$ cat config.mk
export PLATFORM = ihp-sg13g2
export DESIGN_NAME = pipe_reg_neg
export DESIGN_NICKNAME = d
export VERILOG_FILES = /design/src/rtl/pipe_reg_neg.sv
export SDC_FILE = /design/constraint.sdc
export NUM_CORES = 1
export LEC_CHECK = 0
export BUFFER_PORTS_ARGS = -buffer_cell sg13g2_buf_2
export CAP_MARGIN = 20
export CORE_MARGIN = 24
export CORE_UTILIZATION = 45
export DETAILED_ROUTE_END_ITERATION = 8
export PLACE_DENSITY = 0.66
export SYNTH_ARGS = -nofsm -noshare
export SYNTH_HDL_FRONTEND = slang
export SYNTH_SLANG_ARGS = --single-unit
export TNS_END_PERCENT = 20
$ cat constraint.sdc
create_clock -name clk -period 4 [get_ports clk]
set_input_delay 0.8 -clock clk [delete_from_list [all_inputs] [get_ports clk]]
set_output_delay 0.8 -clock clk [all_outputs]
set_load 0.02 [all_outputs]
$ cat src/rtl/pipe_reg_neg.sv
// Falling-edge pipeline register: DEPTH stages of WIDTH-bit data, each with a valid bit.
// Stages can stall (ena) and flush (clr); a registered occupancy count drives full/empty.
module pipe_reg_neg #(
    parameter int  WIDTH    = 32,
    parameter int  DEPTH    = 4,
    parameter bit  CLR_DATA = 1'b1,
    localparam int CW       = $clog2(DEPTH + 1)
) (
    input  logic             clk,
    input  logic             reset,
    input  logic             clr,
    input  logic             ena,
    input  logic [WIDTH-1:0] d,
    input  logic             d_valid,
    output logic [WIDTH-1:0] q,
    output logic             q_valid,
    output logic [CW-1:0]    occupancy,
    output logic             empty,
    output logic             full
);

    logic [WIDTH-1:0] data_reg  [DEPTH];
    logic [WIDTH-1:0] data_next [DEPTH];
    logic [DEPTH-1:0] valid_reg;
    logic [DEPTH-1:0] valid_next;
    logic [CW-1:0]    occupancy_reg;
    logic [CW-1:0]    occupancy_next;

    genvar gi;
    generate
        for (gi = 0; gi < DEPTH; gi++) begin : g_stage
            logic [WIDTH-1:0] shift_data;
            logic             shift_valid;

            if (gi == 0) begin : g_head
                assign shift_data  = d;
                assign shift_valid = d_valid;
            end else begin : g_body
                assign shift_data  = data_reg[gi-1];
                assign shift_valid = valid_reg[gi-1];
            end

            // Flush beats advance, advance beats hold.
            assign valid_next[gi] = clr ? 1'b0
                                  : (ena ? shift_valid : valid_reg[gi]);
            assign data_next[gi]  = clr ? (CLR_DATA ? '0 : data_reg[gi])
                                  : (ena ? shift_data : data_reg[gi]);
        end
    endgenerate

    // Occupancy is recounted from the next-state valid bits every edge.
    always_comb begin
        occupancy_next = '0;
        for (int i = 0; i < DEPTH; i++) begin
            occupancy_next = occupancy_next + CW'(valid_next[i]);
        end
    end

    always_ff @(negedge clk or posedge reset) begin
        if (reset) begin
            for (int i = 0; i < DEPTH; i++) begin
                data_reg[i] <= '0;
            end
            valid_reg     <= '0;
            occupancy_reg <= '0;
        end else begin
            for (int i = 0; i < DEPTH; i++) begin
                data_reg[i] <= data_next[i];
            end
            valid_reg     <= valid_next;
            occupancy_reg <= occupancy_next;
        end
    end

    assign q         = data_reg[DEPTH-1];
    assign q_valid   = valid_reg[DEPTH-1];
    assign occupancy = occupancy_reg;
    assign empty     = (occupancy_reg == '0);
    assign full      = (occupancy_reg == CW'(DEPTH));

endmodule

**After elaboration in Yosys (flattened, before gate mapping)**

Cells that the tools add are included.

- Flip-flop bits (word level): 135
- Bits of input ports: 37
- Output and inout port bits: 38

- Add/subtract/negate cells: 3
- Eq/ne operators: 1
- Mux-type cells: 16
- Reduce and logical (&&, ||, !) cells: 2

Operator list:

| operator | count |
|---|---|
| $mux 32 | 8 |
| $mux 1 | 8 |
| $add 2x1->3 | 1 |
| $add 3x1->3 | 1 |
| $eq 3x3->1 const B | 1 |
| $logic_not 3->1 | 1 |
| $add 1x1->2 | 1 |
| $reduce_bool 2->1 | 1 |

**Longest topological paths before layout**

Gate-level depths: netlist of run 1.

- Depth in word-level cells: 5
- Mapped depth: 5
- Mapped depth without buffers: 3

==> summary.md, run 1 <==
| Metric | Value |
|---|---|
| Ratio of cells with drive above 1 in the final layout | 0.1494 |
| TritonRoute pass-1 iters | 4 |
| Ys Warns | 1 |
| # nets final | 956 |
| Post-synthesis sequential area ratio | 0.6192 |
| Mapped Cells | 597 |
| P_leak | 661.2 nW |
| XOR/XNOR share of the synthesized area | 0.002718 |
| Antenna Cells | 0 |
| Mean number of vias per cell | 5.260 |
| CP Launch Type | flip-flop |
| CTS Buf Count | 49 |
| Hold_buf cts | 0 |
| Max reg flops | 96 |
| IO Port Bufs | 74 |
| Post-route antenna net violation count | 0 |
| Synth-to-Final Area Change | 31.14% |
| Die Span Y | 202.1 um |
| Grt peak-use layer | Metal2 |
| Setup WS pre-CTS | 0.3103 ns |
| Die Area | 40830 um2 |
| Worst-margin pin slew | 0.2368 ns |
| Drt drc | 0 |
| Clock sinks | 135 |
| Main combinational cell family by area after synthesis | simple AND/OR/NAND/NOR gates |
| GR Overflow Total | 0 |
| Most common cell after layout, fill and taps aside | inv_1 |
| Wire per inst | 21.63 um |
| Clock root buffer | buf_8 |
| Synth unique cells | 22 |
| Vias in the first global route | 5057 |
| I/O Pins | 75 |
| Layout Skew | 0.01125 ns |
| Final worst slack | 0.3945 ns |
| Crit end category | primary output |
| Hold Violations, Final | 0 |
| R2r startpoint | valid_reg[0] |
| Max-fanout violation count | 1 |
| Most frequent cells in the layout | 143 x inv_1, 135 x dfrbpq_1, 133 x a21oi_1 |
| Fill count | 1233 |
| Status | complete, but fails checks |
| Post-DP HPWL | 13900 um |
| Placer congestion estimate | 0.5066 |
| Setup tns final | 0 ns |
| Synthesized cell area | 10680 um2 |
| Arrival time at the worst endpoint | 2.81 ns |
| Fraction of synthesized area in multiplexers | 0.003567 |
| Die W | 202.1 um |
| Worst rel slew slack | 0.9056 |
| DRT Wirelength | 19990 um |
| GRT Metal3 Usage | 0.1026 |
| Worst hold start | g_stage[3].shift_data[4] |
| Failing checks | fanout limit |
| Initial Util | 0.4599 |
| Initial antenna violation count | 0 |
| Pins Over Slew Limit | 0 |
| Detailed-route via count | 4860 |
| Critical path class | flip-flop to primary output |
| CORE AREA | 23220 um2 |
| Final setup fails | 0 |
| GRT Metal4 Usage | 0 |
| Row count | 40 |
| Yosys reg bits | 135 |
| Metal2 usage | 0.1718 |
| MaxCap Viol Count | 0 |
| Simple-gate area share of the yosys netlist | 0.2118 |
| PD cells | 286.3 nW/um2 |
| First-pass GRT wire length | 32160 um |
| Clk buf depth | 3 |
| Syn Area/Cell | 17.89 um2 |
| CP startpoint | occupancy[2] |
| Hold Path Class | flip-flop to flip-flop |
| CP required | 3.20 ns |
| Worst vdd ir | 4.769 mV |
| Largest net degree at the start of global routing | 17 |
| H-tree Lvls | 5 |
| Post-cts sizing count | 0 |
| Tap Cells | 0 |
| RSZ-0062 raised after global routing | no |
| Syn Nets | 634 |
| Iteration-0 DRC Markers | 214 |
| Clock Latency Late Sink | 0.39 ns |
| CP max FO | 3 |
| Number of post-CTS setup repair buffers | 0 |
| Compound-cell area share of the yosys netlist | 0.1150 |
| CTS tree | done |
| Clock transition at the registers of the reported paths | 0.03 ns |
| All-Layer GR Usage | 0.06675 |
-- worst paths after layout --
check                                       endpoint  slack [ns]  cells past startpoint
max                                             full        0.39                      3
min                                             q[4]        0.29                      2
max reg2reg                             occupancy[0]        3.21                      3
min reg2reg                                     q[4]        0.29                      2
max in group asynchronous                      q[18]        0.70                      6
min in group asynchronous  g_stage[3].shift_data[21]        2.66                      2
-- kinds of logic (layout without fill, tap and decap cells) --
family,Yosys count,in the layout
xor gates and xnor gates,2,2
buffers and inverters,49,376
muxes,2,2
AOI/OAI and AO/OA,135,135
DFF,135,135
and+or+nand+nor,274,274
-- per-layer routing --
layer / vias up / routed length, um
Metal1: 2693 / -
Metal2: 2106 / 11180
Metal3: 61 / 8448
Metal4: 0 / 359
Metal5: - / 0
-- critical path, stage by stage, from the launching register on --
cell	delay, ns
dfrbpq_1	0.19
inv_1	0.04
nor3_1	0.08
buf_2	0.12
-- layout make-up --
cell class,count,area (um2),area share
Timing Repair Buffer,183,1542,0.1101
Inverter,2,16.33,0.001166
Multi-Input combinational cell,413,3558,0.2540
Sequential cell,135,6613,0.4721
Clock inverter,142,772.9,0.05518
Clock buffer,49,1504,0.1074
-- synth_stat cells --
cell	n	area, um2
buf_4	3	43.55
nand2_1	129	936.2
and2_1	1	9.072
nor2_1	5	36.29
dfrbpq_1	135	6613
buf_1	7	50.80
xnor2_1	2	29.03
buf_8	5	117.9
nor4_1	1	10.89
a21o_1	1	12.70
or2_1	1	9.072
nor4_2	1	21.77
nor3_1	2	18.14
mux2_2	1	19.96
nor2b_1	4	36.29
a21oi_1	133	1207
o21ai_1	1	9.072
buf_2	31	281.2
nand2b_1	129	1170
mux2_1	1	18.14
and4_1	1	14.52
inv_1	3	16.33
-- stage by stage --
stage / instance area, um2 / power, mW / hold WS, ns / instances / util
final: 14010 / 4.010 / 0.2874 / 924 / 0.6031
after global routing: 14010 / 4.181 / 0.3015 / 924 / 0.6031
after CTS: 14010 / 4.017 / 0.2889 / 924 / 0.6031
after detailed placement: 11740 / 2.184 / 0.2845 / 734 / 0.5053
after global placement: 11720 / 2.178 / 0.2778 / 732 / 0.5047
after floorplan: 10690 / 2.135 / 0.2696 / 597 / -
-- where the power goes --
part           switching, mW  total [mW]  internal (mW)
Clock                  0.687        1.98           1.30
Sequential            0.0121        1.88           1.87
Combinational         0.0771       0.143         0.0654
Power figures use the tool's default switching activity.
==> run 2, diff against run 1 <==
- CTS_BUF_LIST: default -> sg13g2_buf_4
==> run 2 against run 1 <==
  * The run still ends with fanout limit unresolved
  * Clock skew is 0.00056 ns higher
  * Highest routed layer is now Metal5
  * Total power shrank 22%
  * Register-to-register slack barely moved
  * Sequential power barely moved
  * Design area decreased by 5.7%
  * Critical path depth stayed put
  * Wire length shrank 1.1%
  * Final cell count did not move
==> summary.md, run 2 (synthesis results as in run 1) <==
| Metric | Value |
|---|---|
| Status | complete, but fails checks (unchanged) |
| Failing checks | fanout limit (unchanged) |
| RSZ-0062 raised after global routing | no (unchanged) |
| Detailed-route via count | 4858 (was 4860) |
| I/O Pins | 75 (unchanged) |
| Metal2 wire length | 11080 um (was 11180 um) |
| Initial antenna violation count | 0 (unchanged) |
| Worst hold start | g_stage[1].shift_data[4] (was g_stage[3].shift_data[4]) |
| Max reg flops | 96 (unchanged) |
| Die W | 202.1 um (unchanged) |
| Max-fanout violation count | 1 (unchanged) |
| Internal power | 2.493 mW (was 3.233 mW) |
| P_leak | 681.8 nW (was 661.2 nW) |
| Total power | 3.138 mW (was 4.010 mW) |
| Drt drc | 0 (unchanged) |
| Number of post-CTS setup repair buffers | 0 (unchanged) |
| Worst-margin pin slew | 0.2306 ns (was 0.2368 ns) |
| H-tree Lvls | 5 (unchanged) |
| Placer congestion estimate | 0.5066 (unchanged) |
| Critical path class | flip-flop to primary output (unchanged) |
| Worst rel slew slack | 0.9080 (was 0.9056) |
| Worst vdd ir | 2.634 mV (was 4.769 mV) |
| Most frequent cells in the layout | 143 x inv_1, 135 x dfrbpq_1, 133 x a21oi_1 (unchanged) |
| CP max FO | 3 (unchanged) |
| Hold Violations, Final | 0 (unchanged) |
| Reg power frac | 0.600 (was 0.470) |
| Comb pwr share | 0.045 (was 0.036) |
| Mean number of vias per cell | 5.258 (was 5.260) |
| GR Overflow Total | 0 (unchanged) |
| Row count | 40 (unchanged) |
| Synth-to-Final Area Change | 23.71% (was 31.14%) |
| Iteration-0 DRC Markers | 169 (was 214) |
| Largest net degree at the start of global routing | 17 (unchanged) |
| Tap Cells | 0 (unchanged) |
| Psw | 644.2 uW (was 776.4 uW) |
| # nets final | 956 (unchanged) |
| Hold Path Class | flip-flop to flip-flop (unchanged) |
| Pins Over Slew Limit | 0 (unchanged) |
| IO Port Bufs | 74 (unchanged) |
| CTS tree | done (unchanged) |
| Clk pwr share | 0.355 (was 0.495) |
| Reg2Reg Depth | 3 (unchanged) |
| Vias in the first global route | 5043 (was 5057) |
| Most common cell after layout, fill and taps aside | inv_1 (unchanged) |
| PD cells | 237.5 nW/um2 (was 286.3 nW/um2) |
| Final setup fails | 0 (unchanged) |
| Hold_buf cts | 0 (unchanged) |
| CORE AREA | 23220 um2 (unchanged) |
| Post-route antenna net violation count | 0 (unchanged) |
| Antenna Cells | 0 (unchanged) |
| Post-DP HPWL | 13900 um (unchanged) |
| Die Span Y | 202.1 um (unchanged) |
| Clock sinks | 135 (unchanged) |
| MaxCap Viol Count | 0 (unchanged) |
| Switching portion of total power | 0.2053 (was 0.1936) |
| Die Area | 40830 um2 (unchanged) |
| Arrival time at the worst endpoint | 2.77 ns (was 2.81 ns) |
| Clock Latency Late Sink | 0.36 ns (was 0.39 ns) |
| Setup tns final | 0 ns (unchanged) |
| Layout Skew | 0.01181 ns (was 0.01125 ns) |
| Fin area | 13210 um2 (was 14010 um2) |
| DRT Wirelength | 19780 um (was 19990 um) |
| Worst R2R Setup Slack | 3.21 ns (about the same) |
| Metal3 routed WL | 8417 um (was 8448 um) |
| TritonRoute pass-1 iters | 4 (unchanged) |
| Final worst slack | 0.4320 ns (was 0.3945 ns) |
| Wire per inst | 21.40 um (was 21.63 um) |
| Hold depth | 2 (unchanged) |
| Clk buf depth | 3 (unchanged) |
| All-Layer GR Usage | 0.06533 (was 0.06675) |
| R2r startpoint | valid_reg[0] (unchanged) |
| CP Launch Type | flip-flop (unchanged) |
| Hold path endpoint | g_stage[2].shift_data[4] (was q[4]) |
| Ratio of cells with drive above 1 in the final layout | 0.1494 (unchanged) |
| Crit end category | primary output (unchanged) |
| Clock root buffer | buf_4 (was buf_8) |
| Clock transition at the registers of the reported paths | 0.03 ns (about the same) |
| Metal4 Routed Length | 269 um (was 359 um) |
| Initial Util | 0.4599 (unchanged) |
| CTS Buf Count | 49 (unchanged) |
| Layout Utilization | 0.5690 (was 0.6031) |
| CP required | 3.20 ns (about the same) |
| Fill count | 1299 (was 1233) |
| DP Area | 11740 um2 (unchanged) |
| Post-cts sizing count | 0 (unchanged) |
| Worst r2r dst | occupancy[0] (unchanged) |
| First-pass GRT wire length | 31730 um (was 32160 um) |
| Setup WS pre-CTS | 0.3103 ns (unchanged) |
run 2: cell count changes in the layout (fill, tap and decap cells not counted):
cell / delta
buf_8: -33
buf_16: -16
buf_4: +49
run 2: worst max path at each step:
stage | to | start
global placement | g_stage[1].shift_data[28] | ena
floorplan | g_stage[1].shift_data[0] | reset
CTS | full | occupancy[2]
detailed placement | g_stage[1].shift_data[5] | reset
global route | full | occupancy[2]
finish | full | occupancy[2]
run 2: critical path, stage by stage (launching register included):
cell and delay [ns]:
dfrbpq_1 0.19, inv_1 0.04, nor3_1 0.08, buf_2 0.12
run 2: power groups by stage:
stage / Clock (mW) / Combinational (mW) / Sequential (mW)
after global placement: 0.145 / 0.137 / 1.90
after CTS: 1.11 / 0.144 / 1.88
after floorplan: 0.145 / 0.0951 / 1.89
final: 1.11 / 0.142 / 1.88
after detailed placement: 0.145 / 0.143 / 1.90
after global routing: 1.26 / 0.157 / 1.88
run 2: metal layers:
layer   up-vias  share of wire  track usage
Metal3       46           0.43       0.1023
Metal2     2110           0.56       0.1658
Metal1     2700              -            -
Metal4        2          0.014            0
Metal5        -        0.00035            0
run 2: cell type report:
| cell class | instances | area [um2] | share of cell area |
|---|---|---|---|
| clock buffer | 49 | 711.2 | 0.05382 |
| timing repair buffer | 183 | 1542 | 0.1167 |
| inverter | 2 | 16.33 | 0.001236 |
| sequential | 135 | 6613 | 0.5005 |
| multi-input combinational | 413 | 3558 | 0.2693 |
| clock inverter | 142 | 772.9 | 0.05849 |
run 2: per-stage QoR:
| step | cells | hold WS (ns) |
|---|---|---|
| 2_1_floorplan | 597 | 0.2696 |
| 3_3_place_gp | 732 | 0.2778 |
| 3_5_place_dp | 734 | 0.2845 |
| 4_1_cts | 924 | 0.2862 |
| 5_1_grt | 924 | 0.2956 |
| 6_report | 924 | 0.2832 |
==> run 3, diff against run 2 <==
- MAX_ROUTING_LAYER: default -> Metal4
==> run 3 against run 2 <==
  * The flow still finishes with violations (fanout limit)
  * Non-clock buffer count stayed put
  * Via count about the same
  * First-iteration DRC count rose by 4.7%
  * Clock power about the same
  * Combinational power barely moved
  * Total power about the same
  * Sequential power barely moved
  * Final cell count did not move
  * Count of clock-buffer cells in the layout did not move
  * Wire length increased by 0.16%
  * Flip-flop and latch count stayed put
  * Worst hold slack got worse by 0.0024 ns
  * Highest routed layer is now Metal4
==> summary.md, run 3 (synthesis results as in run 1) <==
| Metric | Value |
|---|---|
| Critical Path Slowest Stage Cell | dfrbpq_1 (unchanged) |
| CP required | 3.20 ns (about the same) |
| Final setup fails | 0 (unchanged) |
| Setup WS pre-CTS | 0.3103 ns (unchanged) |
| Hold_buf cts | 0 (unchanged) |
| DRT Wirelength | 19810 um (was 19780 um) |
| Max-fanout violation count | 1 (unchanged) |
| Setup tns final | 0 ns (unchanged) |
| Antenna Cells | 0 (unchanged) |
| Clock root buffer | buf_4 (unchanged) |
| Wire per inst | 21.44 um (was 21.40 um) |
| Max reg flops | 96 (unchanged) |
| Arrival time at the worst endpoint | 2.77 ns (about the same) |
| CTS Buf Count | 49 (unchanged) |
| Clock sinks | 135 (unchanged) |
| Crit-path leading delay family | flip-flops (unchanged) |
| Vias in the first global route | 5086 (was 5043) |
| MaxCap Viol Count | 0 (unchanged) |
| CP startpoint | occupancy[2] (unchanged) |
| Clk buf depth | 3 (unchanged) |
| Critical-path cell list | inv_1 -> nor3_1 -> buf_2 (unchanged) |
| Post-cts sizing count | 0 (unchanged) |
| Initial antenna violation count | 0 (unchanged) |
| Drt drc | 0 (unchanged) |
| Worst rel slew slack | 0.9088 (was 0.9080) |
| Post-DP HPWL | 13900 um (unchanged) |
| Placer congestion estimate | 0.6256 (was 0.5066) |
| Hold Path Class | flip-flop to flip-flop (unchanged) |
| Iteration-0 DRC Markers | 177 (was 169) |
| Layout Cells excl Fill | 924 (unchanged) |
| Worst-margin pin slew | 0.2286 ns (was 0.2306 ns) |
| Clock transition at the registers of the reported paths | 0.03 ns (about the same) |
| First-pass GRT wire length | 31810 um (was 31730 um) |
| Worst setup path end | full (unchanged) |
| CORE AREA | 23220 um2 (unchanged) |
| Worst R2R Setup Slack | 3.20 ns (was 3.21 ns) |
| Total power | 3.138 mW (about the same) |
| Die Area | 40830 um2 (unchanged) |
| Crit end category | primary output (unchanged) |
| Detailed-route via count | 4855 (was 4858) |
| Die W | 202.1 um (unchanged) |
| Worst path bufs/invs | 2 (unchanged) |
| H-tree Lvls | 5 (unchanged) |
| CP Depth | 3 (unchanged) |
| Clock Latency Late Sink | 0.36 ns (about the same) |
| TritonRoute pass-1 iters | 5 (was 4) |
| IO Port Bufs | 74 (unchanged) |
| Synth-to-Final Area Change | 23.71% (unchanged) |
| Most common cell after layout, fill and taps aside | inv_1 (unchanged) |
| Number of post-CTS setup repair buffers | 0 (unchanged) |
| Initial Util | 0.4599 (unchanged) |
| Post-route antenna net violation count | 0 (unchanged) |
| PD cells | 237.4 nW/um2 (was 237.5 nW/um2) |
| Reg2Reg Depth | 3 (unchanged) |
| Critical path class | flip-flop to primary output (unchanged) |
| R2r startpoint | valid_reg[0] (unchanged) |
| Worst hold start | g_stage[1].shift_data[4] (unchanged) |
| Ratio of cells with drive above 1 in the final layout | 0.1494 (unchanged) |
| Most frequent cells in the layout | 143 x inv_1, 135 x dfrbpq_1, 133 x a21oi_1 (unchanged) |
| I/O Pins | 75 (unchanged) |
| Tap Cells | 0 (unchanged) |
| Mean number of vias per cell | 5.254 (was 5.258) |
| Final worst slack | 0.4323 ns (was 0.4320 ns) |
| Worst r2r dst | occupancy[0] (unchanged) |
| CP max FO | 3 (unchanged) |
| CTS tree | done (unchanged) |
| Metal2 wire length | 11080 um (about the same) |
| Critical Path Max Stage Delay | 0.19 ns (about the same) |
| Largest net degree at the start of global routing | 17 (unchanged) |
| RSZ-0062 raised after global routing | no (unchanged) |
| Row count | 40 (unchanged) |
| All-Layer GR Usage | 0.09032 (was 0.06533) |
| P_leak | 681.8 nW (unchanged) |
| Placed Cells | 734 (unchanged) |
| Metal3 routed WL | 8419 um (was 8417 um) |
| # nets final | 956 (unchanged) |
| Die Span Y | 202.1 um (unchanged) |
| Worst vdd ir | 2.635 mV (was 2.634 mV) |
| Pins Over Slew Limit | 0 (unchanged) |
| Layout Skew | 0.01304 ns (was 0.01181 ns) |
| Failing checks | fanout limit (unchanged) |
| CP Launch Type | flip-flop (unchanged) |
| Metal4 Routed Length | 311 um (was 269 um) |
| Layout Utilization | 0.5690 (unchanged) |
| GR Overflow Total | 0 (unchanged) |
| Hold Violations, Final | 0 (unchanged) |
| Status | complete, but fails checks (unchanged) |
-- run 3: worst register-to-register path, delay by kind of cell, from the launching register on --
kind | cells | stage delay, ns
xor gates and xnor gates | 2 | 0.25
DFF | 1 | 0.25
muxes | 1 | 0.17
-- run 3: where the power goes --
part | switching (mW) | total [mW] | internal (mW)
combinational | 0.0766 | 0.142 | 0.0654
sequential | 0.0120 | 1.88 | 1.87
clock | 0.555 | 1.11 | 0.558
total | 0.644 | 3.14 | 2.49
-- run 3: per-layer routing --
| layer | GRT usage | share of wire | vias to the layer above |
|---|---|---|---|
| Metal5 | - | 0 | - |
| Metal4 | 0 | 0.016 | 0 |
| Metal1 | - | - | 2692 |
| Metal3 | 0.1023 | 0.43 | 59 |
| Metal2 | 0.1654 | 0.56 | 2104 |
-- run 3: final cells by class --
cell class	instances	area, um2
Clock buffer	49	711.2
Clock inverter	142	772.9
Fill cell	1299	10010
Inverter	2	16.33
Multi-Input combinational cell	413	3558
Sequential cell	135	6613
Timing Repair Buffer	183	1542
-- run 3: worst min path at each step --
stage / to / slack, ns / cells after the start
after floorplan: g_stage[2].shift_data[4] / 0.27 / 2
final: g_stage[2].shift_data[4] / 0.28 / 2
after global placement: g_stage[2].shift_data[31] / 0.28 / 2
after detailed placement: g_stage[2].shift_data[14] / 0.28 / 2
after global routing: g_stage[2].shift_data[4] / 0.30 / 2
after CTS: g_stage[2].shift_data[4] / 0.29 / 2
-- run 3: metrics by stage --
stage	hold slack [ns]	area [um2]
2_1_floorplan	0.2696	10690
3_3_place_gp	0.2778	11720
3_5_place_dp	0.2845	11740
4_1_cts	0.2862	13210
5_1_grt	0.2956	13210
6_report	0.2809	13210
